This run uses the IHP SG13G2 PDK with a modified .lib file. The gates' delay, capacitance and power values were changed, so the results differ from those of the original IHP SG13G2. The other PDK files (.lef, .gds, wire RC) are unchanged.

--- src/rtl/fighter_motion_ctrl.sv ---
// Fighter position/motion integrator: keycode walk/jump sampled once per frame. Optional jump via FIGHTER_JUMP_EN.
// Latency: vsync rise -> frame_tick 3 vga_clk, outputs 1 cycle later; no backpressure, outputs hold between ticks.
module fighter_motion_ctrl #(
   parameter logic [9:0] X_MIN     = 10'd0,
   parameter logic [9:0] X_MAX     = 10'd549,
   parameter logic [9:0] X_START   = 10'd100,
   parameter logic [9:0] Y_GROUND  = 10'd300,
   parameter logic [9:0] STEP      = 10'd2,
`ifdef FIGHTER_JUMP_EN
   parameter logic [5:0] JUMP_V0   = 6'd12,
   parameter logic [5:0] GRAVITY   = 6'd1,
   parameter logic [7:0] KEY_JUMP  = 8'h1A,
`endif
   parameter logic [7:0] KEY_LEFT  = 8'h04,
   parameter logic [7:0] KEY_RIGHT = 8'h07
) (
   input  logic       vga_clk,
   input  logic       reset_n,
   input  logic       vsync,
   input  logic [7:0] keycode,
   output logic       frame_tick,
   output logic [9:0] motionx,
   output logic [9:0] spriteX,
   output logic [9:0] spriteY,
   output logic       facing_r,
   output logic       airborne
);

   logic vs_meta, vs_sync, vs_prev;

   always_ff @(posedge vga_clk or negedge reset_n) begin
      if (!reset_n) begin
         vs_meta    <= 1'b0;
         vs_sync    <= 1'b0;
         vs_prev    <= 1'b0;
         frame_tick <= 1'b0;
      end else begin
         vs_meta    <= vsync;
         vs_sync    <= vs_meta;
         vs_prev    <= vs_sync;
         frame_tick <= vs_sync & ~vs_prev;
      end
   end

   // Horizontal step in 11-bit signed so clamping sees the true sum, never a wrapped one.
   logic signed [10:0] x_req, x_sum, x_next, x_disp;
   logic               face_next;

   always_comb begin
      x_req     = '0;
      face_next = facing_r;
      if (keycode == KEY_LEFT) begin
         x_req     = -$signed({1'b0, STEP});
         face_next = 1'b0;
      end else if (keycode == KEY_RIGHT) begin
         x_req     = $signed({1'b0, STEP});
         face_next = 1'b1;
      end
      x_sum = $signed({1'b0, spriteX}) + x_req;
      if (x_sum < $signed({1'b0, X_MIN}))
         x_next = $signed({1'b0, X_MIN});
      else if (x_sum > $signed({1'b0, X_MAX}))
         x_next = $signed({1'b0, X_MAX});
      else
         x_next = x_sum;
      x_disp = x_next - $signed({1'b0, spriteX});
   end

   always_ff @(posedge vga_clk or negedge reset_n) begin
      if (!reset_n) begin
         spriteX  <= X_START;
         motionx  <= '0;
         facing_r <= 1'b1;
      end else if (frame_tick) begin
         spriteX  <= x_next[9:0];
         motionx  <= x_disp[9:0];
         facing_r <= face_next;
      end
   end

`ifdef FIGHTER_JUMP_EN
   typedef enum logic [1:0] {GROUND, RISE, FALL} state_t;

   state_t      state, state_nx;
   logic [5:0]  vy, vy_nx, vy_inc;
   logic [9:0]  y_nx;
   logic        air_nx;
   logic [10:0] y_up, y_dn;

   always_ff @(posedge vga_clk or negedge reset_n) begin
      if (!reset_n) begin
         state    <= GROUND;
         vy       <= '0;
         spriteY  <= Y_GROUND;
         airborne <= 1'b0;
      end else if (frame_tick) begin
         state    <= state_nx;
         vy       <= vy_nx;
         spriteY  <= y_nx;
         airborne <= air_nx;
      end
   end

   always_comb begin
      state_nx = state;
      vy_nx    = vy;
      y_nx     = spriteY;
      air_nx   = airborne;
      vy_inc   = vy + GRAVITY;
      y_up     = {1'b0, spriteY} - {5'b0, vy};
      y_dn     = {1'b0, spriteY} + {5'b0, vy_inc};
      case (state)
         GROUND: begin
            if (keycode == KEY_JUMP) begin
               state_nx = RISE;
               vy_nx    = JUMP_V0;
               air_nx   = 1'b1;
            end
         end
         RISE: begin
            // Hitting the top of the screen ends the ascent early.
            if (y_up[10]) begin
               y_nx     = '0;
               vy_nx    = '0;
               state_nx = FALL;
            end else begin
               y_nx = y_up[9:0];
               if (vy <= GRAVITY) begin
                  vy_nx    = '0;
                  state_nx = FALL;
               end else begin
                  vy_nx = vy - GRAVITY;
               end
            end
         end
         FALL: begin
            vy_nx = vy_inc;
            if (y_dn >= {1'b0, Y_GROUND}) begin
               y_nx     = Y_GROUND;
               vy_nx    = '0;
               air_nx   = 1'b0;
               state_nx = GROUND;
            end else begin
               y_nx = y_dn[9:0];
            end
         end
         default: begin
            state_nx = GROUND;
            vy_nx    = '0;
            y_nx     = Y_GROUND;
            air_nx   = 1'b0;
         end
      endcase
   end
`else
   assign spriteY  = Y_GROUND;
   assign airborne = 1'b0;
`endif

endmodule

--- config.mk ---
export PLATFORM = ihp-sg13g2
export DESIGN_NAME = fighter_motion_ctrl
export DESIGN_NICKNAME = d
export VERILOG_FILES = /design/src/rtl/fighter_motion_ctrl.sv
export SDC_FILE = /design/constraint.sdc
export NUM_CORES = 1
export LEC_CHECK = 0
export ABC_AREA = 0
export BUFFER_PORTS_ARGS = -buffer_cell sg13g2_buf_2
export CORE_UTILIZATION = 25
export DETAILED_ROUTE_END_ITERATION = 10
export HOLD_SLACK_MARGIN = 0.12
export LIB_FILES = /design/modified/sg13g2_stdcell_typ_1p20V_25C.lib
export PLACE_DENSITY = 0.5
export SYNTH_ARGS = -nofsm -noshare
export SYNTH_HDL_FRONTEND = slang
export SYNTH_SLANG_ARGS = --single-unit
--- constraint.sdc ---
create_clock -name vga_clk -period 9.2 [get_ports vga_clk]
set_clock_uncertainty 0.05 [all_clocks]
set_input_delay 0.92 -clock vga_clk [delete_from_list [all_inputs] [get_ports vga_clk]]
set_output_delay 0.92 -clock vga_clk [all_outputs]
set_load 0.005 [all_outputs]
--- ihp-sg13g2_excerpts/config.mk ---
# Some lines of ihp-sg13g2/config.mk
# The design's config.mk overrides what is set with ?=.
export DONT_USE_CELLS += \
sg13g2_lgcp_1 \
sg13g2_sighold \
sg13g2_slgcp_1 \
sg13g2_dfrbp_2
export IO_PLACER_V ?= Metal2
export IO_PLACER_H ?= Metal3
export MIN_ROUTING_LAYER    ?= Metal2
export MAX_ROUTING_LAYER    ?= Metal5
--- ihp-sg13g2_excerpts/tech.lef ---
# Some lines of ihp-sg13g2/lef/sg13g2_tech.lef
LAYER Metal2
  TYPE ROUTING ;
  DIRECTION VERTICAL ;
  PITCH 0.48 ;
  WIDTH 0.20 ;
END Metal2
LAYER Metal3
  TYPE ROUTING ;
  DIRECTION HORIZONTAL ;
  PITCH 0.42 ;
  WIDTH 0.20 ;
END Metal3
LAYER Metal4
  TYPE ROUTING ;
  DIRECTION VERTICAL ;
  PITCH 0.48 ;
  WIDTH 0.20 ;
END Metal4
LAYER Metal5
  TYPE ROUTING ;
  DIRECTION HORIZONTAL ;
  PITCH 0.42 ;
  WIDTH 0.20 ;
END Metal5
# Some lines of ihp-sg13g2/lef/sg13g2_stdcell.lef
SITE CoreSite
  CLASS CORE ;
  SIZE 0.48 BY 3.78 ;
END CoreSite
--- ihp-sg13g2_excerpts/setRC.tcl ---
# Some lines of ihp-sg13g2/setRC.tcl
# Resistance in kohm and capacitance in pF, per um of wire. Final timing uses extracted values instead.
set_layer_rc -layer Metal2 -resistance 2.53519E-03 -capacitance 1.69121E-04
set_layer_rc -layer Metal3 -resistance 1.54329E-03 -capacitance 1.82832E-04
set_layer_rc -layer Metal4 -resistance 6.31424E-04 -capacitance 1.66454E-04
set_layer_rc -layer Metal5 -resistance 6.84051E-04 -capacitance 8.57431E-05
set_wire_rc -signal -resistance 2.07259E-03 -capacitance 1.73072E-04
set_wire_rc -clock -resistance 2.48603E-03 -capacitance 1.44812E-04
--- ihp-sg13g2_excerpts/modified/cells.lib ---
/* modified .lib: these are not the original PDK's values */
/* Excerpt of the modified library that the flow read. Cells: for some kinds of gate, the type with
   the most total area after synthesis of run 1. Some cells of the worst setup path after synthesis
   of run 1 are included. Some of that path's arcs have their delay table, with only the index
   points near the path's slews and loads. Where several tables fit an arc's edges, the slowest sets
   its delay; tables that set no delay on this path are left out. Further tables are examples, with
   their first few index points only. Other cells, attributes and tables are omitted. */
/* /design/modified/sg13g2_stdcell_typ_1p20V_25C.lib (modified) */
library (sg13g2_stdcell_typ_1p20V_25C) {
  delay_model : table_lookup;
  capacitive_load_unit (1,pf);
  leakage_power_unit : "1pW";
  time_unit : "1ns";
  voltage_unit : "1V";
  nom_voltage : 1.2;
  power_lut_template (POWER_7x7ds1) {
    variable_1 : input_transition_time;
    variable_2 : total_output_net_capacitance;
  }
  lu_table_template (TIMING_DELAY_7x7ds1) {
    variable_1 : input_net_transition;
    variable_2 : total_output_net_capacitance;
  }
  power_lut_template (passive_POWER_7x1ds1) {
    variable_1 : input_transition_time;
  }
  cell (sg13g2_a21oi_1) {
    area : 9.072;
    cell_leakage_power : 72.1205;
    pin (Y) {
      direction : "output";
      function : "!((A1*A2)+B1)";
    }
    pin (A1) {
      direction : "input";
      capacitance : 0.00295364;
    }
    pin (A2) {
      direction : "input";
      capacitance : 0.0029885;
    }
    pin (B1) {
      direction : "input";
      capacitance : 0.00282072;
    }
  }
  cell (sg13g2_a221oi_1) {
    area : 14.5152;
    pin (Y) {
      direction : "output";
      function : "!((A1*A2)+(B1*B2)+C1)";
      timing () {
        related_pin : "A2";
        timing_sense : negative_unate;
        timing_type : combinational;
        when : "(A1 * !B1 * !B2 * !C1)";
        cell_fall (TIMING_DELAY_7x7ds1) {
          index_1 ("0.174, 0.3294, 0.6408");
          index_2 ("0.001, 0.0234, 0.039");
          values ( \
            "0.13561, 0.273551, 0.355476", \
            "0.178785, 0.341515, 0.431678", \
            "0.240472, 0.449949, 0.557599" \
          );
        }
      }
    }
    pin (A1) {
      direction : "input";
      capacitance : 0.00290722;
    }
    pin (A2) {
      direction : "input";
      capacitance : 0.00294242;
    }
    pin (B1) {
      direction : "input";
      capacitance : 0.00286604;
    }
    pin (B2) {
      direction : "input";
      capacitance : 0.00296018;
    }
    pin (C1) {
      direction : "input";
      capacitance : 0.00279878;
    }
  }
  cell (sg13g2_and2_1) {
    area : 9.072;
    cell_leakage_power : 125.225;
    pin (X) {
      direction : "output";
      function : "(A*B)";
      timing () {
        related_pin : "A";
        timing_sense : positive_unate;
        timing_type : combinational;
        cell_rise (TIMING_DELAY_7x7ds1) {
          index_1 ("0.0186, 0.0966, 0.174");
          index_2 ("0.001, 0.0234");
          values ( \
            "0.0689494, 0.140485", \
            "0.102427, 0.174975", \
            "0.124395, 0.197803" \
          );
        }
      }
    }
    pin (A) {
      direction : "input";
      capacitance : 0.00274596;
    }
    pin (B) {
      direction : "input";
      capacitance : 0.00273901;
    }
  }
  cell (sg13g2_buf_1) {
    area : 7.2576;
    cell_leakage_power : 70.6029;
    pin (X) {
      direction : "output";
      function : "A";
    }
    pin (A) {
      direction : "input";
      capacitance : 0.00183335;
    }
  }
  cell (sg13g2_buf_2) {
    area : 9.072;
    pin (X) {
      direction : "output";
      function : "A";
      timing () {
        related_pin : "A";
        timing_sense : positive_unate;
        timing_type : combinational;
        cell_fall (TIMING_DELAY_7x7ds1) {
          index_1 ("0.0966, 0.174");
          index_2 ("0.001, 0.0468, 0.078");
          values ( \
            "0.149886, 0.246629, 0.300873", \
            "0.18662, 0.286297, 0.340776" \
          );
        }
      }
    }
    pin (A) {
      direction : "input";
      capacitance : 0.0021216;
    }
  }
  cell (sg13g2_dfrbpq_1) {
    area : 48.9888;
    cell_leakage_power : 275.679;
    pin (Q) {
      direction : "output";
      function : "IQ";
      timing () {
        related_pin : "CLK";
        timing_sense : non_unate;
        timing_type : rising_edge;
        cell_rise (TIMING_DELAY_7x7ds1) {
          index_1 ("0.0186, 0.0966, 0.174");
          index_2 ("0.001, 0.0234");
          values ( \
            "0.164128, 0.232634", \
            "0.203577, 0.272687", \
            "0.23053, 0.299513" \
          );
        }
      }
    }
    pin (CLK) {
      direction : "input";
      capacitance : 0.00279738;
      internal_power () {
        rise_power (passive_POWER_7x1ds1) {
          index_1 ("0.0186, 0.0966, 0.174");
          values ( \
            "0.00706995, 0.00682272, 0.00683962" \
          );
        }
      }
    }
    pin (D) {
      direction : "input";
      capacitance : 0.00143382;
    }
    pin (RESET_B) {
      direction : "input";
      capacitance : 0.00513753;
    }
    ff (IQ,IQN) {
      clear : "RESET_B'";
      clocked_on : "CLK";
      next_state : "D";
    }
  }
  cell (sg13g2_inv_1) {
    area : 5.4432;
    cell_leakage_power : 66.7834;
    pin (Y) {
      direction : "output";
      function : "!(A)";
      timing () {
        related_pin : "A";
        timing_sense : negative_unate;
        timing_type : combinational;
        cell_rise (TIMING_DELAY_7x7ds1) {
          index_1 ("0.0186, 0.0966");
          index_2 ("0.001, 0.0234, 0.039");
          values ( \
            "0.0335205, 0.138382, 0.208863", \
            "0.0649284, 0.207628, 0.280917" \
          );
        }
      }
    }
    pin (A) {
      direction : "input";
      capacitance : 0.00260938;
    }
  }
  cell (sg13g2_mux2_1) {
    area : 18.144;
    cell_leakage_power : 147.803;
    pin (X) {
      direction : "output";
      function : "(!S*A0)+(S*A1)";
      timing () {
        related_pin : "S";
        timing_sense : negative_unate;
        timing_type : combinational;
        when : "(A0 * !A1)";
        cell_fall (TIMING_DELAY_7x7ds1) {
          index_1 ("0.174, 0.3294");
          index_2 ("0.001, 0.0234");
          values ( \
            "0.342081, 0.458701", \
            "0.396094, 0.512881" \
          );
        }
      }
    }
    pin (A0) {
      direction : "input";
      capacitance : 0.00205761;
    }
    pin (A1) {
      direction : "input";
      capacitance : 0.00213461;
    }
    pin (S) {
      direction : "input";
      capacitance : 0.00373723;
    }
  }
  cell (sg13g2_nand2_1) {
    area : 7.2576;
    cell_leakage_power : 79.6207;
    pin (Y) {
      direction : "output";
      function : "!(A*B)";
      internal_power () {
        related_pin : "B";
        rise_power (POWER_7x7ds1) {
          index_1 ("0.0186, 0.0966");
          index_2 ("0.001, 0.0234");
          values ( \
            "0.00138107, 0.00148553", \
            "0.00127306, 0.00138915" \
          );
        }
      }
    }
    pin (A) {
      direction : "input";
      capacitance : 0.00219331;
    }
    pin (B) {
      direction : "input";
      capacitance : 0.00226337;
    }
  }
  cell (sg13g2_nand3_1) {
    area : 9.072;
    pin (Y) {
      direction : "output";
      function : "!(A*B*C)";
      timing () {
        related_pin : "A";
        timing_sense : negative_unate;
        timing_type : combinational;
        cell_fall (TIMING_DELAY_7x7ds1) {
          index_1 ("0.0966, 0.174");
          index_2 ("0.001, 0.0234");
          values ( \
            "0.126345, 0.395087", \
            "0.155852, 0.459239" \
          );
        }
      }
    }
    pin (A) {
      direction : "input";
      capacitance : 0.00218863;
    }
    pin (B) {
      direction : "input";
      capacitance : 0.00228721;
    }
    pin (C) {
      direction : "input";
      capacitance : 0.00226417;
    }
  }
  cell (sg13g2_nor2_1) {
    area : 7.2576;
    cell_leakage_power : 54.7295;
    pin (Y) {
      direction : "output";
      function : "!(A+B)";
    }
    pin (A) {
      direction : "input";
      capacitance : 0.00282783;
    }
    pin (B) {
      direction : "input";
      capacitance : 0.00271473;
    }
  }
  cell (sg13g2_nor4_2) {
    area : 21.7728;
    pin (Y) {
      direction : "output";
      function : "!(A+B+C+D)";
      timing () {
        related_pin : "A";
        timing_sense : negative_unate;
        timing_type : combinational;
        cell_rise (TIMING_DELAY_7x7ds1) {
          index_1 ("0.0186, 0.0966");
          index_2 ("0.001, 0.0468");
          values ( \
            "0.205727, 0.714311", \
            "0.252821, 0.762422" \
          );
        }
      }
    }
    pin (A) {
      direction : "input";
      capacitance : 0.00535576;
    }
    pin (B) {
      direction : "input";
      capacitance : 0.00531696;
    }
    pin (C) {
      direction : "input";
      capacitance : 0.00527502;
    }
    pin (D) {
      direction : "input";
      capacitance : 0.00514659;
    }
  }
  cell (sg13g2_o21ai_1) {
    area : 9.072;
    cell_leakage_power : 136.771;
    pin (Y) {
      direction : "output";
      function : "!((A1+A2)*B1)";
      timing () {
        related_pin : "B1";
        timing_sense : negative_unate;
        timing_type : combinational;
        when : "(!A1 * A2)";
        cell_fall (TIMING_DELAY_7x7ds1) {
          index_1 ("0.174, 0.3294, 0.6408");
          index_2 ("0.001, 0.0234");
          values ( \
            "0.111618, 0.355598", \
            "0.136897, 0.448764", \
            "0.1695, 0.583139" \
          );
        }
      }
      internal_power () {
        related_pin : "B1";
        rise_power (POWER_7x7ds1) {
          index_1 ("0.0186, 0.0966, 0.174");
          index_2 ("0.001, 0.0234, 0.039");
          values ( \
            "0.000949377, 0.00123727, 0.001233", \
            "0.000863401, 0.00110496, 0.00112681", \
            "0.000946523, 0.00102387, 0.00110031" \
          );
        }
      }
    }
    pin (A1) {
      direction : "input";
      capacitance : 0.00252866;
    }
    pin (A2) {
      direction : "input";
      capacitance : 0.00250545;
    }
    pin (B1) {
      direction : "input";
      capacitance : 0.00240722;
    }
  }
  cell (sg13g2_or2_1) {
    area : 9.072;
    cell_leakage_power : 119.491;
    pin (X) {
      direction : "output";
      function : "(A+B)";
      timing () {
        related_pin : "A";
        timing_sense : positive_unate;
        timing_type : combinational;
        cell_rise (TIMING_DELAY_7x7ds1) {
          index_1 ("0.0186, 0.0966, 0.174");
          index_2 ("0.001, 0.0234");
          values ( \
            "0.0884957, 0.192075", \
            "0.146843, 0.251244", \
            "0.18447, 0.290236" \
          );
        }
      }
    }
    pin (A) {
      direction : "input";
      capacitance : 0.00202437;
    }
    pin (B) {
      direction : "input";
      capacitance : 0.00188364;
    }
  }
  cell (sg13g2_tiehi) {
    area : 7.2576;
    cell_leakage_power : 36.5816;
    pin (L_HI) {
      direction : "output";
      function : "1";
    }
  }
  cell (sg13g2_xnor2_1) {
    area : 14.5152;
    cell_leakage_power : 202.558;
    pin (Y) {
      direction : "output";
      function : "!(A^B)";
      timing () {
        related_pin : "A";
        timing_sense : positive_unate;
        timing_type : combinational;
        when : "B";
        cell_fall (TIMING_DELAY_7x7ds1) {
          index_1 ("0.174, 0.3294, 0.6408");
          index_2 ("0.001, 0.0234");
          values ( \
            "0.249934, 0.437015", \
            "0.314571, 0.503735", \
            "0.404133, 0.599501" \
          );
        }
      }
    }
    pin (A) {
      direction : "input";
      capacitance : 0.00601532;
    }
    pin (B) {
      direction : "input";
      capacitance : 0.00544449;
    }
  }
}
The following results are with the modified .lib, not the original.
# Cells and area after synthesis of run 1, for the excerpt's cell types
# synth_cell_usage
cell	count	area_um2
dfrbpq_1	25	1224.7
o21ai_1	37	335.7
nand2_1	41	297.6
nor2_1	33	239.5
a21oi_1	23	208.7
xnor2_1	13	188.7
nand3_1	19	172.4
buf_1	23	166.9
mux2_1	9	163.3
a221oi_1	9	130.6
or2_1	12	108.9
nor4_2	4	87.1
and2_1	9	81.6
inv_1	14	76.2
buf_2	5	45.4
tiehi	1	7.3
types not in the excerpt (20)	83	970.3
total	360	4504.8

# Cell delays on the worst setup path before layout of run 1
# OpenSTA, ideal clock, no wires.
# synth_path_start
path_type	input to register
input_arrival_ns	0.9200
# synth_arcs
cell	pins	edge_in_out	input_transition_ns	fanout	output_load_pF	arc_delay_ns	t_out_ns
nor2b_1	B_N -> Y	rise -> rise	0.0000	3	0.0066	0.1792	1.0992
nand3_1	A -> Y	rise -> fall	0.1348	1	0.0021	0.1548	1.2540
buf_2	A -> X	fall -> fall	0.1144	6	0.0210	0.2009	1.4549
nor4_2	A -> Y	fall -> rise	0.0727	2	0.0061	0.2954	1.7502
mux2_1	S -> X	rise -> fall	0.2445	2	0.0051	0.3878	2.1380
a221oi_1	B2 -> Y	fall -> rise	0.0755	3	0.0082	0.2330	2.3710
o21ai_1	B1 -> Y	rise -> fall	0.2079	3	0.0080	0.1974	2.5684
buf_2	A -> X	fall -> fall	0.1584	10	0.0251	0.2313	2.7998
a21o_1	A1 -> X	fall -> fall	0.0838	2	0.0051	0.1558	2.9555
a221oi_1	A1 -> Y	fall -> rise	0.0416	5	0.0162	0.3049	3.2604
a221oi_1	A2 -> Y	rise -> fall	0.3327	3	0.0104	0.2476	3.5080
xnor2_1	A -> Y	fall -> fall	0.1751	1	0.0021	0.2596	3.7676
mux2_1	A1 -> X	fall -> fall	0.1102	1	0.0014	0.2379	4.0055
# synth_path_end
arrival_time_ns	4.0055
t_required_ns	9.0117
setup_slack_ns	5.0062

The following results are with the modified .lib, not the original.
==> metrics.csv, run 1 <==
stage;metric;value;unit
run_status;run status;finished clean;
logic_synthesis;largest cells by area after synthesis;sg13g2_dfrbpq_1 (27%), sg13g2_o21ai_1 (7.5%), sg13g2_nand2_1 (6.6%);
clocking;number of setup buffers added after CTS;0;
global_routing;number of global-route vias before repair;2731;
global_routing;largest net degree at the start of global routing;9;
timing;clock period minus final worst setup slack;5.14;ns
die;count of pins on the block boundary;44;
power;ratio of total power to cell area;48.9;nW/µm²
clocking;deepest clock path buffer count;2;
clocking;number of buffers inserted for hold repair after clock tree synthesis;0;
clocking;root buffer cell;sg13g2_buf_4;
timing;fmax;195;MHz
logic_synthesis;cell count after synthesis;360;
detailed_routing;Total Routed Length;11100;µm
detailed_routing;Metal4 routed WL;517;µm
layout;fin nets;414;
clocking;Clock Pin Slew Worst Setup and Hold Paths;0.08;ns
worst_setup_path;required time of the worst setup path;9.34;ns
logic_synthesis;Yosys Warn Count;1;
worst_setup_path;class of the most critical setup path;in2reg;
timing;final setup violation count;0;
logic_synthesis;library cells used by synthesis;36;
clocking;Sinks on Clock Net;25;
timing;number of hold-slack violations in the final timing report;0;
timing;Worst-Margin Slew;0.762;ns
clocking;number of buffers created by CTS;5;
place;input/output buffers;32;
die;standard-cell rows;35;
layout;number of fill cells in the layout;1262;
worst_setup_path;CP max FO;8;
die;width of the die;169;µm
timing;max-slew violation count;0;
global_routing;wire length of the first global-routing pass;17800;µm
layout;core occupancy in the finished layout;27.4;%
detailed_routing;routed length on Metal2;5390;µm
worst_setup_path;type of origin of the critical path;primary input;
detailed_routing;average wire length per cell after detail routing;27.4;µm
logic_synthesis;Mapped Avg Cell Area;12.5;µm²
clocking;total number of H-tree levels;2;
logic_synthesis;area share of the leading cell type in the synthesized netlist;27.2;%
flow_run;Max-Cap Viols;0;
detailed_routing;total number of vias;2742;
detailed_routing;Antenna Violating Nets Remaining;0;
layout;diode count;0;
die;num tapcells;0;
power;worst ir drop on vdd;0.000739;V
detailed_routing;first-pass detailed-route iteration total;4;
timing;post-layout worst setup margin;4.06;ns
logic_synthesis;post-synth design cell area;4510;µm²
layout;cell area after layout;4860;µm²
clocking;clock latency on the worst-skew pair;0.32;ns
global_routing;antenna violations before repair;0;
detailed_routing;starting DRC count in detailed routing;263;
worst_setup_path;crit path capture type;flip-flop;
place;DP HPWL;9020;µm
detailed_routing;post-DR vias/cell;6.79;
detailed_routing;# DRC;0;
place;Placed Instance Area;4740;µm²
global_routing;Congestion Overflow GR;0;
global_routing;global-route usage over all layers;5.36;%
logic_synthesis;cell taking the most area after synthesis;sg13g2_dfrbpq_1;
timing;pins over their fanout limit;0;
layout;share of post-route cells with drive strength above 1;12.1;%
detailed_routing;uppermost signal routing layer after detailed routing;Metal4;
timing;final-layout setup total negative slack;0;ns
logic_synthesis;fraction of the yosys area taken by sequential cells;27.2;%
worst_setup_path;data arrival time of the critical path;5.28;ns
die;CORE AREA;17700;µm²
timing;worst-case headroom to the max-slew limit;69.6;%
clocking;clock tree from TritonCTS;built;
clocking;post-cts repair resize count;0;
place;worst slack, placed;3.71;ns
die;area of the die;28600;µm²
die;Die Height;169;µm
power;leakage power;519;nW
hold_path;Hold/Removal Path Class;reg2reg;
die;starting density of the core;25.4;%
detailed_routing;length of routed Metal3 wiring;5160;µm
timing;period utilisation layout;55.8;%
timing;unrepaired setup endpoints after global routing;no;
layout;area growth from synthesis to layout;7.81;%
place;GP Congestion;0.483;
logic_synthesis;flip-flop and latch count after synthesis;25;
-- cells by family after synthesis --
family	count (synthesis)	synth area share [%]
compound gates	86	19.4
other cells	2	0.322
xor+xnor	14	4.51
simple gates	172	34.6
mux	10	4.47
flops	25	27.2
buf+inv	51	9.51
-- power breakdown --
part,internal (mW),switching [mW]
sequential,0.107,0.00741
combinational,0.0293,0.0411
clock,0.0269,0.0256
-- path summary, 6_finish.rpt --
kind / start / endpoint / slack, ns / cells after the start
max: keycode[2] / motionx[5]$_DFFE_PN0P_ / 4.06 / 13
min: vs_meta$_DFF_PN0_ / vs_sync$_DFF_PN0_ / 0.17 / 0
max reg2reg: spriteX[1]$_DFFE_PN0P_ / motionx[5]$_DFFE_PN0P_ / 4.56 / 13
min reg2reg: vs_meta$_DFF_PN0_ / vs_sync$_DFF_PN0_ / 0.17 / 0
max in group asynchronous: reset_n / facing_r$_DFFE_PN1P_ / 7.41 / 3
min in group asynchronous: reset_n / vs_meta$_DFF_PN0_ / 0.79 / 1
-- cell usage in the layout, fill, tap and decap left out --
cell,synthesis,routed
sg13g2_a21o_1,7,7
sg13g2_a21oi_1,23,23
sg13g2_a221oi_1,9,9
sg13g2_a22oi_1,10,10
sg13g2_and2_1,9,9
sg13g2_and3_1,1,1
sg13g2_and4_1,1,1
sg13g2_buf_1,23,32
sg13g2_buf_2,5,32
sg13g2_buf_4,8,8
sg13g2_dfrbpq_1,25,25
sg13g2_inv_1,14,14
sg13g2_mux2_1,9,9
sg13g2_mux4_1,1,1
sg13g2_nand2_1,41,41
sg13g2_nand2_2,2,2
sg13g2_nand2b_1,10,10
sg13g2_nand2b_2,1,1
sg13g2_nand3_1,19,19
sg13g2_nand3b_1,1,1
sg13g2_nand4_1,10,10
sg13g2_nor2_1,33,33
sg13g2_nor2_2,2,2
sg13g2_nor2b_1,5,5
sg13g2_nor3_1,10,10
sg13g2_nor4_1,5,5
sg13g2_nor4_2,4,4
sg13g2_o21ai_1,37,37
sg13g2_or2_1,12,12
sg13g2_or3_1,1,1
sg13g2_or4_1,5,5
sg13g2_tiehi,1,4
sg13g2_tielo,1,7
sg13g2_xnor2_1,13,13
sg13g2_xor2_1,1,1
-- cell usage after synthesis, drive strengths merged --
master and instances:
a221oi 9, nand2 43, xnor2 13, nor2 35, nand2b 11, buf 37, tielo 1, mux4 1
inv 14, and4 1, nand4 10, or2 12, nor4 9, o21ai 37, nand3 19, mux2 9
and3 1, tiehi 1, a21o 7, or3 1, or4 5, dfrbpq 25, a21oi 23, nand3b 1
nor3 10, nor2b 5, xor2 1, and2 9, a22oi 10
-- routing by layer --
metal,track usage [%],up-vias
Metal5,0,-
Metal4,0,0
Metal3,8.70,86
Metal2,13.2,1314
Metal1,-,1342
-- flip-flops by register name (all words and copies together), names as in the netlist --
signal / cells
facing_r: 1
frame_tick: 1
vs_meta: 1
motionx: 10
vs_sync: 1
spriteX: 10
vs_prev: 1
-- through the flow --
| step | power (mW) | hold slack, ns | instances |
|---|---|---|---|
| 2_1_floorplan | 0.160 | 0.143 | 369 |
| 3_3_place_gp | 0.187 | 0.144 | 396 |
| 3_5_place_dp | 0.187 | 0.144 | 396 |
| 4_1_cts | 0.241 | 0.167 | 404 |
| 5_1_grt | 0.256 | 0.172 | 404 |
| 6_report | 0.237 | 0.166 | 404 |
-- layout make-up --
| type | instances | area (µm²) | share of cell area (%) |
|---|---|---|---|
| tie cells | 11 | 79.8 | 1.64 |
| inverters | 14 | 76.2 | 1.57 |
| repair buffers | 64 | 523 | 10.8 |
| clock buffers | 8 | 116 | 2.39 |
| flip-flops and latches | 25 | 1220 | 25.2 |
| multi-input cells | 282 | 2840 | 58.4 |
-- critical path: stages --
cell and delay, ns:
sg13g2_buf_2 0.08, sg13g2_nor2b_1 0.26, sg13g2_nand3_1 0.68, sg13g2_nor4_2 0.50
sg13g2_or4_1 0.31, sg13g2_o21ai_1 0.14, sg13g2_o21ai_1 0.38, sg13g2_buf_1 0.33
sg13g2_nand4_1 0.30, sg13g2_a221oi_1 0.52, sg13g2_a221oi_1 0.32, sg13g2_xnor2_1 0.28
sg13g2_mux2_1 0.25
Power figures use the tool's default switching activity.
==> inputs of run 2 (changes only) <==
--- a/config.mk
+++ b/config.mk
@@ -5,13 +5,13 @@
 export SDC_FILE = /design/constraint.sdc
 export NUM_CORES = 1
 export LEC_CHECK = 0
-export ABC_AREA = 0
+export ABC_AREA = 1
 export BUFFER_PORTS_ARGS = -buffer_cell sg13g2_buf_2
 export CORE_UTILIZATION = 25
 export DETAILED_ROUTE_END_ITERATION = 10
 export HOLD_SLACK_MARGIN = 0.12
 export LIB_FILES = /design/modified/sg13g2_stdcell_typ_1p20V_25C.lib
-export PLACE_DENSITY = 0.5
+export PLACE_DENSITY = 0.53
 export SYNTH_ARGS = -nofsm -noshare
 export SYNTH_HDL_FRONTEND = slang
 export SYNTH_SLANG_ARGS = --single-unit
==> constraint.sdc (replaced) <==
create_clock -name vga_clk -period 4.4 [get_ports vga_clk]
set_clock_uncertainty 0.05 [all_clocks]
set_input_delay 0.44 -clock vga_clk [delete_from_list [all_inputs] [get_ports vga_clk]]
set_output_delay 0.44 -clock vga_clk [all_outputs]
set_load 0.005 [all_outputs]
The following results are with the modified .lib, not the original.
==> run 2 against run 1 <==
  * Combinational power increased to 2.8 times the previous value
  * Via count decreased by 43%
  * Synthesized area decreased by 30%
  * Clock power increased by 100%
  * Global-route usage decreased by 1.5 points
  * Critical path type unchanged
  * Critical endpoint is now motionx[8]$_DFFE_PN0P_
  * Highest routed layer unchanged
==> metrics.csv, run 2 <==
stage;metric;value;unit;change
timing;max-slew violation count;0;;unchanged
logic_synthesis;dominant cell by count in the synthesized netlist;sg13g2_nor2_1;;was sg13g2_nand2_1
timing;period utilisation layout;94.0;%;
worst_setup_path;required time of the worst setup path;4.55;ns;was 9.34 ns
place;worst slack, placed;-0.213;ns;was 3.71 ns
die;standard-cell rows;29;;was 35
logic_synthesis;post-synth design cell area;3180;µm²;was 4510 µm²
global_routing;largest net degree at the start of global routing;9;;unchanged
detailed_routing;total number of vias;1570;;was 2742
worst_setup_path;data arrival time of the critical path;4.29;ns;was 5.28 ns
detailed_routing;first-pass detailed-route iteration total;4;;unchanged
clocking;Sinks on Clock Net;25;;unchanged
worst_setup_path;type of origin of the critical path;primary input;;unchanged
timing;fmax;242;MHz;
timing;Worst-Margin Slew;0.408;ns;was 0.762 ns
detailed_routing;length of routed Metal3 wiring;2560;µm;was 5160 µm
logic_synthesis;library cells used by synthesis;25;;was 36
detailed_routing;Metal4 routed WL;39;µm;was 517 µm
timing;clock period minus final worst setup slack;4.14;ns;
die;Die Height;148;µm;was 169 µm
layout;largest registers in the final layout;motionx x10, spriteX x10;;unchanged
layout;number of fill cells in the layout;843;;was 1262
power;leakage power;338;nW;was 519 nW
hold_path;Hold/Removal Path Class;reg2reg;;unchanged
logic_synthesis;cell count after synthesis;243;;was 360
flow_run;Max-Cap Viols;0;;unchanged
logic_synthesis;leading cell types by count after synthesis;sg13g2_nor2_1 (45), sg13g2_a21oi_1 (32), sg13g2_inv_1 (32);;was sg13g2_nand2_1 (41), sg13g2_o21ai_1 (37), sg13g2_nor2_1 (33)
logic_synthesis;Mapped Avg Cell Area;13.1;µm²;was 12.5 µm²
logic_synthesis;largest cells by area after synthesis;sg13g2_dfrbpq_1 (39%), sg13g2_nor2_1 (10%), sg13g2_a21oi_1 (9.1%);;was sg13g2_dfrbpq_1 (27%), sg13g2_o21ai_1 (7.5%), sg13g2_nand2_1 (6.6%)
worst_setup_path;worst reg2reg path depth;27;;was 13
logic_synthesis;leading register cell type out of synthesis;sg13g2_dfrbpq_1;;unchanged
global_routing;wire length of the first global-routing pass;9550;µm;was 17800 µm
die;num tapcells;0;;unchanged
layout;diode count;0;;unchanged
layout;commonest non-fill, non-tap cell in the layout;sg13g2_buf_1;;was sg13g2_nand2_1
detailed_routing;# DRC;0;;unchanged
die;CORE AREA;12300;µm²;was 17700 µm²
worst_setup_path;class of the most critical setup path;in2reg;;unchanged
power;relative contribution of the clock network to total power;19.8;%;was 22.3%
place;GP Congestion;0.476;;was 0.483
logic_synthesis;fraction of the yosys area taken by sequential cells;38.6;%;was 27.2%
detailed_routing;starting DRC count in detailed routing;54;;was 263
worst_setup_path;CP max FO;4;;was 8
place;input/output buffers;32;;unchanged
logic_synthesis;flip-flop and latch count after synthesis;25;;unchanged
place;DP HPWL;5060;µm;was 9020 µm
layout;post-route non-filler standard cell count;333;;was 404
power;Int Pwr;369;µW;was 163 µW
run_status;run status;finished clean;;unchanged
clocking;clock latency on the worst-skew pair;0.32;ns;about the same
logic_synthesis;cell taking the most area after synthesis;sg13g2_dfrbpq_1;;unchanged
clocking;deepest clock path buffer count;2;;unchanged
clocking;Clock Pin Slew Worst Setup and Hold Paths;0.08;ns;about the same
timing;post-layout worst setup margin;0.263;ns;was 4.06 ns
worst_setup_path;cell at the slowest stage of the critical path;sg13g2_xor2_1;;was sg13g2_nand3_1
layout;share of post-route cells with drive strength above 1;27.3;%;was 12.1%
worst_setup_path;Slowest Stage Delay on Critical Path;0.25;ns;was 0.68 ns
timing;pins over their fanout limit;0;;unchanged
timing;unrepaired setup endpoints after global routing;yes;;was no
power;worst ir drop on vdd;0.00110;V;was 0.000739 V
clocking;number of buffers inserted for hold repair after clock tree synthesis;0;;unchanged
clocking;clock tree from TritonCTS;built;;unchanged
timing;number of hold-slack violations in the final timing report;0;;unchanged
global_routing;antenna violations before repair;0;;unchanged
detailed_routing;post-DR vias/cell;4.71;;was 6.79
worst_setup_path;CP dominant cell by count;sg13g2_a21oi_2;;
die;width of the die;148;µm;was 169 µm
hold_path;depth of the worst hold-timing path;0;;unchanged
clocking;total number of H-tree levels;2;;unchanged
logic_synthesis;Yosys Warn Count;1;;unchanged
power;Net Sw Frac;32.7;%;was 31.2%
global_routing;Congestion Overflow GR;0;;unchanged
detailed_routing;Total Routed Length;6040;µm;was 11100 µm
clocking;number of buffers created by CTS;5;;unchanged
global_routing;number of global-route vias before repair;1699;;was 2731
layout;most frequent cells in the layout;sg13g2_buf_1 (53), sg13g2_nor2_1 (41), sg13g2_inv_1 (31);;was sg13g2_nand2_1 (41), sg13g2_o21ai_1 (37), sg13g2_nor2_1 (33)
place;count of placed standard cells including taps;323;;was 396
detailed_routing;routed length on Metal2;3440;µm;was 5390 µm
power;Net Switching;179;µW;was 74.1 µW
layout;area growth from synthesis to layout;28.7;%;was 7.81%
power;sequential share of power;44.2;%;was 48.0%
layout;fin nets;343;;was 414
clocking;root buffer cell;sg13g2_buf_4;;unchanged
power;ratio of total power to cell area;134;nW/µm²;was 48.9 nW/µm²
global_routing;global-route usage over all layers;3.84;%;was 5.36%
detailed_routing;Antenna Violating Nets Remaining;0;;unchanged
timing;final setup violation count;0;;unchanged
die;area of the die;21800;µm²;was 28600 µm²
worst_setup_path;crit path capture type;flip-flop;;unchanged
logic_synthesis;area share of the leading cell type in the synthesized netlist;38.6;%;was 27.2%
die;count of pins on the block boundary;44;;unchanged
power;share of power burned in combinational logic;36.0;%;was 29.7%
die;starting density of the core;25.8;%;was 25.4%
timing;worst-case headroom to the max-slew limit;83.7;%;was 69.6%
detailed_routing;average wire length per cell after detail routing;18.1;µm;was 27.4 µm
run 2: changes by cell type after synthesis, moves of 12 or more:
cell	previous run	this run
sg13g2_a21oi_2	0	15
sg13g2_inv_1	14	32
sg13g2_nand2_1	41	11
sg13g2_nand3_1	19	1
sg13g2_nor2_1	33	45
sg13g2_o21ai_1	37	0
run 2: critical path: cells and delay by family:
family / cells / cell delay [ns]
AO/OA/AOI/OAI: 15 / 1.64
AND/OR/NAND/NOR: 8 / 1.28
buffers and inverters: 10 / 0.68
XOR/XNOR: 1 / 0.25
run 2: final timing paths:
kind	startpoint	end	slack, ns
worst max-delay path	keycode[4]	motionx[8]$_DFFE_PN0P_	0.26
worst min-delay path	vs_meta$_DFF_PN0_	vs_sync$_DFF_PN0_	0.17
min in group asynchronous	reset_n	motionx[2]$_DFFE_PN0P_	0.34
worst min register to register	vs_meta$_DFF_PN0_	vs_sync$_DFF_PN0_	0.17
max in group asynchronous	reset_n	vs_sync$_DFF_PN0_	3.06
worst max register to register	spriteX[2]$_DFFE_PN1P_	motionx[8]$_DFFE_PN0P_	0.54
run 2: power by group through the flow:
stage	logic, mW	registers, mW	clock network (mW)
floorplan	0.109	0.246	0
global placement	0.188	0.247	0
detailed placement	0.190	0.248	0
CTS	0.191	0.243	0.115
global route	0.229	0.247	0.123
finish	0.197	0.243	0.108
run 2: final cells by class:
| cell class | count | area, µm² | area share [%] |
|---|---|---|---|
| multi-input cells | 160 | 1630 | 39.9 |
| repair buffers | 88 | 787 | 19.3 |
| inverters | 41 | 249 | 6.08 |
| clock buffers | 8 | 116 | 2.84 |
| flip-flops and latches | 25 | 1220 | 30.0 |
| tie cells | 11 | 79.8 | 1.95 |
run 2: timing repair:
action | 4_1_cts | 5_1_grt
setup endpoints to repair | 0 | 6
gates resized for setup | 0 | 21
setup buffers | 0 | 2
run 2: cell families (layout without fill, tap and decap cells):
logic type                count (synthesis)  after routing  synth area share, %
xor gates and xnor gates                 20             20                 9.14
buffers and inverters                    56            137                 11.1
other                                     2             11                0.457
DFF                                      25             25                 38.6
and+or+nand+nor                          89             89                 23.4
AOI/OAI and AO/OA                        51             51                 17.4
run 2: per-stage QoR:
step	hold slack [ns]	setup TNS [ns]	cell area (µm²)	power, mW	util (%)
after floorplan	0.143	0	3240	0.355	-
after CTS	0.171	0	3930	0.549	31.9
after global routing	0.154	-0.280	4090	0.599	33.2
final	0.167	0	4090	0.548	33.2
after global placement	0.144	-0.262	3820	0.435	31.0
after detailed placement	0.149	-0.556	3820	0.437	31.0
run 2: metal layers:
metal   up-vias  track usage (%)  part of all wire (%)
Metal1      933                -                     -
Metal2      630             9.01                    57
Metal3        7             6.55                    42
Metal4        0           0.0634                  0.65
Metal5        -                0                     0
==> inputs of run 3 (changes only) <==
--- a/config.mk
+++ b/config.mk
@@ -6,12 +6,12 @@
 export NUM_CORES = 1
 export LEC_CHECK = 0
 export ABC_AREA = 1
-export BUFFER_PORTS_ARGS = -buffer_cell sg13g2_buf_2
 export CORE_UTILIZATION = 25
 export DETAILED_ROUTE_END_ITERATION = 10
+export DONT_BUFFER_PORTS = 1
 export HOLD_SLACK_MARGIN = 0.12
 export LIB_FILES = /design/modified/sg13g2_stdcell_typ_1p20V_25C.lib
-export PLACE_DENSITY = 0.53
+export PLACE_DENSITY = 0.49
 export SYNTH_ARGS = -nofsm -noshare
 export SYNTH_HDL_FRONTEND = slang
 export SYNTH_SLANG_ARGS = --single-unit
The following results are with the modified .lib, not the original.
==> run 3 against run 2 <==
  * Clock-buffer cell count did not move
  * Clock power barely moved
  * Cell count fell by 12%
  * Via count fell by 6.1%
  * Sequential cell count did not move
  * Largest cell class unchanged
  * First-iteration DRC count rose by 1.9%
==> metrics.csv, run 3 (synthesis results as in run 2) <==
stage;metric;value;unit;change
clocking;deepest clock path buffer count;2;;unchanged
worst_setup_path;Slowest Stage Delay on Critical Path;0.24;ns;was 0.25 ns
worst_setup_path;worst setup path endpoint;motionx[9]$_DFFE_PN0P_;;was motionx[8]$_DFFE_PN0P_
detailed_routing;post-DR vias/cell;5.05;;was 4.71
power;Int Pwr;340;µW;was 369 µW
detailed_routing;average wire length per cell after detail routing;20.0;µm;was 18.1 µm
die;num tapcells;0;;unchanged
detailed_routing;starting DRC count in detailed routing;55;;was 54
timing;clock period minus final worst setup slack;4.07;ns;was 4.14 ns
place;Placed Instance Area;3450;µm²;was 3820 µm²
worst_setup_path;Reg2Reg Launch Point;spriteX[2]$_DFFE_PN1P_;;unchanged
clocking;root buffer cell;sg13g2_buf_4;;unchanged
die;Die Height;148;µm;unchanged
die;count of pins on the block boundary;44;;unchanged
worst_setup_path;data arrival time of the critical path;4.22;ns;was 4.29 ns
timing;pins over their fanout limit;0;;unchanged
global_routing;number of global-route vias before repair;1502;;was 1699
worst_setup_path;CP dominant cell by count;sg13g2_a21oi_2;;unchanged
timing;number of hold-slack violations in the final timing report;0;;unchanged
worst_setup_path;required time of the worst setup path;4.55;ns;about the same
layout;fin nets;302;;was 343
timing;Worst-Margin Slew;0.395;ns;was 0.408 ns
timing;worst-case headroom to the max-slew limit;84.3;%;was 83.7%
detailed_routing;total number of vias;1475;;was 1570
worst_setup_path;crit path capture type;flip-flop;;unchanged
timing;post-layout worst setup margin;0.329;ns;was 0.263 ns
power;worst ir drop on vdd;0.00107;V;was 0.00110 V
worst_setup_path;FF-to-FF End;motionx[9]$_DFFE_PN0P_;;was motionx[8]$_DFFE_PN0P_
die;standard-cell rows;29;;unchanged
place;GP Congestion;0.514;;was 0.476
timing;max-slew violation count;0;;unchanged
layout;area growth from synthesis to layout;14.2;%;was 28.7%
worst_setup_path;type of origin of the critical path;primary input;;unchanged
detailed_routing;Antenna Violating Nets Remaining;0;;unchanged
clocking;number of buffers created by CTS;5;;unchanged
power;sequential share of power;49.2;%;was 44.2%
layout;commonest non-fill, non-tap cell in the layout;sg13g2_buf_1;;unchanged
layout;most frequent cells in the layout;sg13g2_buf_1 (45), sg13g2_nor2_1 (43), sg13g2_inv_1 (32);;was sg13g2_buf_1 (53), sg13g2_nor2_1 (41), sg13g2_inv_1 (31)
worst_setup_path;CP max FO;7;;was 4
detailed_routing;Total Routed Length;5830;µm;was 6040 µm
hold_path;Hold/Removal Path Class;in2async;;was reg2reg
power;ratio of total power to cell area;140;nW/µm²;was 134 nW/µm²
worst_setup_path;cell at the slowest stage of the critical path;sg13g2_nand2_1;;was sg13g2_xor2_1
layout;largest registers in the final layout;motionx x10, spriteX x10;;unchanged
global_routing;Congestion Overflow GR;0;;unchanged
detailed_routing;Metal4 routed WL;5;µm;was 39 µm
layout;share of post-route cells with drive strength above 1;17.5;%;was 27.3%
die;CORE AREA;12300;µm²;unchanged
run_status;run status;finished clean;;unchanged
place;input/output buffers;0;;was 32
die;starting density of the core;25.8;%;unchanged
layout;diode count;0;;unchanged
global_routing;antenna violations before repair;0;;unchanged
timing;unrepaired setup endpoints after global routing;yes;;unchanged
die;area of the die;21800;µm²;unchanged
layout;cell area after layout;3630;µm²;was 4090 µm²
power;Net Switching;169;µW;was 179 µW
clocking;clock tree from TritonCTS;built;;unchanged
clocking;Sinks on Clock Net;25;;unchanged
power;leakage power;351;nW;was 338 nW
timing;fmax;246;MHz;was 242 MHz
power;relative contribution of the clock network to total power;21.7;%;was 19.8%
flow_run;Max-Cap Viols;0;;unchanged
detailed_routing;routed length on Metal2;3260;µm;was 3440 µm
worst_setup_path;worst reg2reg path depth;28;;was 27
detailed_routing;length of routed Metal3 wiring;2570;µm;was 2560 µm
worst_setup_path;slack of the worst reg-to-reg path;0.48;ns;was 0.54 ns
global_routing;largest net degree at the start of global routing;26;;was 9
global_routing;global-route usage over all layers;3.75;%;was 3.84%
place;worst slack, placed;-0.0594;ns;was -0.213 ns
power;share of power burned in combinational logic;29.0;%;was 36.0%
die;width of the die;148;µm;unchanged
power;Net Sw Frac;33.1;%;was 32.7%
place;DP HPWL;4770;µm;was 5060 µm
worst_setup_path;worst setup path startpoint;keycode[4];;unchanged
clocking;Clock Pin Slew Worst Setup and Hold Paths;0.08;ns;about the same
detailed_routing;first-pass detailed-route iteration total;4;;unchanged
detailed_routing;# DRC;0;;unchanged
clocking;clock latency on the worst-skew pair;0.32;ns;about the same
global_routing;wire length of the first global-routing pass;9180;µm;was 9550 µm
timing;period utilisation layout;92.5;%;was 94.0%
clocking;total number of H-tree levels;2;;unchanged
timing;final setup violation count;0;;unchanged
worst_setup_path;class of the most critical setup path;in2reg;;unchanged
[run 3: cell count changes in the layout (fill, tap and decap cells not counted), sizes merged]
cell / previous run / this run
buf: 96 / 54
dlygate4sd3: 0 / 1
[run 3: metal layers]
metal	track usage (%)	share of wire (%)	vias to the layer above
Metal1	-	-	856
Metal2	9.28	56	615
Metal3	6.07	44	4
Metal4	0	0.086	0
Metal5	0	0	-
[run 3: stage by stage]
step / utilization (%) / power (mW) / TNS (ns) / cells / hold WS, ns
after floorplan: - / 0.355 / 0 / 252 / 0.143
after global placement: 28.0 / 0.403 / -0.0193 / 281 / 0.145
after detailed placement: 28.0 / 0.405 / -0.135 / 281 / 0.145
after CTS: 29.1 / 0.517 / 0 / 290 / 0.169
after global routing: 29.4 / 0.553 / -0.101 / 292 / 0.163
final: 29.4 / 0.509 / 0 / 292 / 0.166
[run 3: final cells by class]
class / instances / area (µm²)
inverters: 41 / 243
tie cells: 11 / 79.8
flip-flops and latches: 25 / 1220
repair buffers: 47 / 352
clock buffers: 8 / 116
multi-input cells: 160 / 1610
fillers: 877 / 8690
[run 3: repair_timing]
action	4_1_cts	5_1_grt
endpoints found under the setup margin	0	3
endpoints found under the hold margin	1	0
setup buffers	0	2
hold buffers	1	0
resized for setup	0	7
[run 3: power groups by stage]
| stage | clock, mW | combinational, mW | sequential [mW] |
|---|---|---|---|
| floorplan | 0 | 0.109 | 0.246 |
| global placement | 0 | 0.145 | 0.258 |
| detailed placement | 0 | 0.147 | 0.258 |
| CTS | 0.116 | 0.147 | 0.254 |
| global route | 0.125 | 0.171 | 0.257 |
| finish | 0.111 | 0.148 | 0.250 |
[run 3: worst max-delay path, delay by kind of cell]
kind,cells,cell delay (ns)
AO/OA/AOI/OAI,9,1.06
buffers and inverters,8,0.79
AND/OR/NAND/NOR,13,1.92
[run 3: worst min-delay path by stage]
stage | slack [ns] | cells after the start | end | start
6_report | 0.17 | 0 | spriteX[7]$_DFFE_PN0P_ | reset_n
5_1_grt | 0.16 | 0 | motionx[3]$_DFFE_PN0P_ | reset_n
4_1_cts | 0.17 | 0 | vs_sync$_DFF_PN0_ | vs_meta$_DFF_PN0_
3_5_place_dp | 0.15 | 0 | vs_sync$_DFF_PN0_ | vs_meta$_DFF_PN0_
3_3_place_gp | 0.15 | 0 | vs_sync$_DFF_PN0_ | vs_meta$_DFF_PN0_
2_1_floorplan | 0.14 | 0 | vs_sync$_DFF_PN0_ | vs_meta$_DFF_PN0_
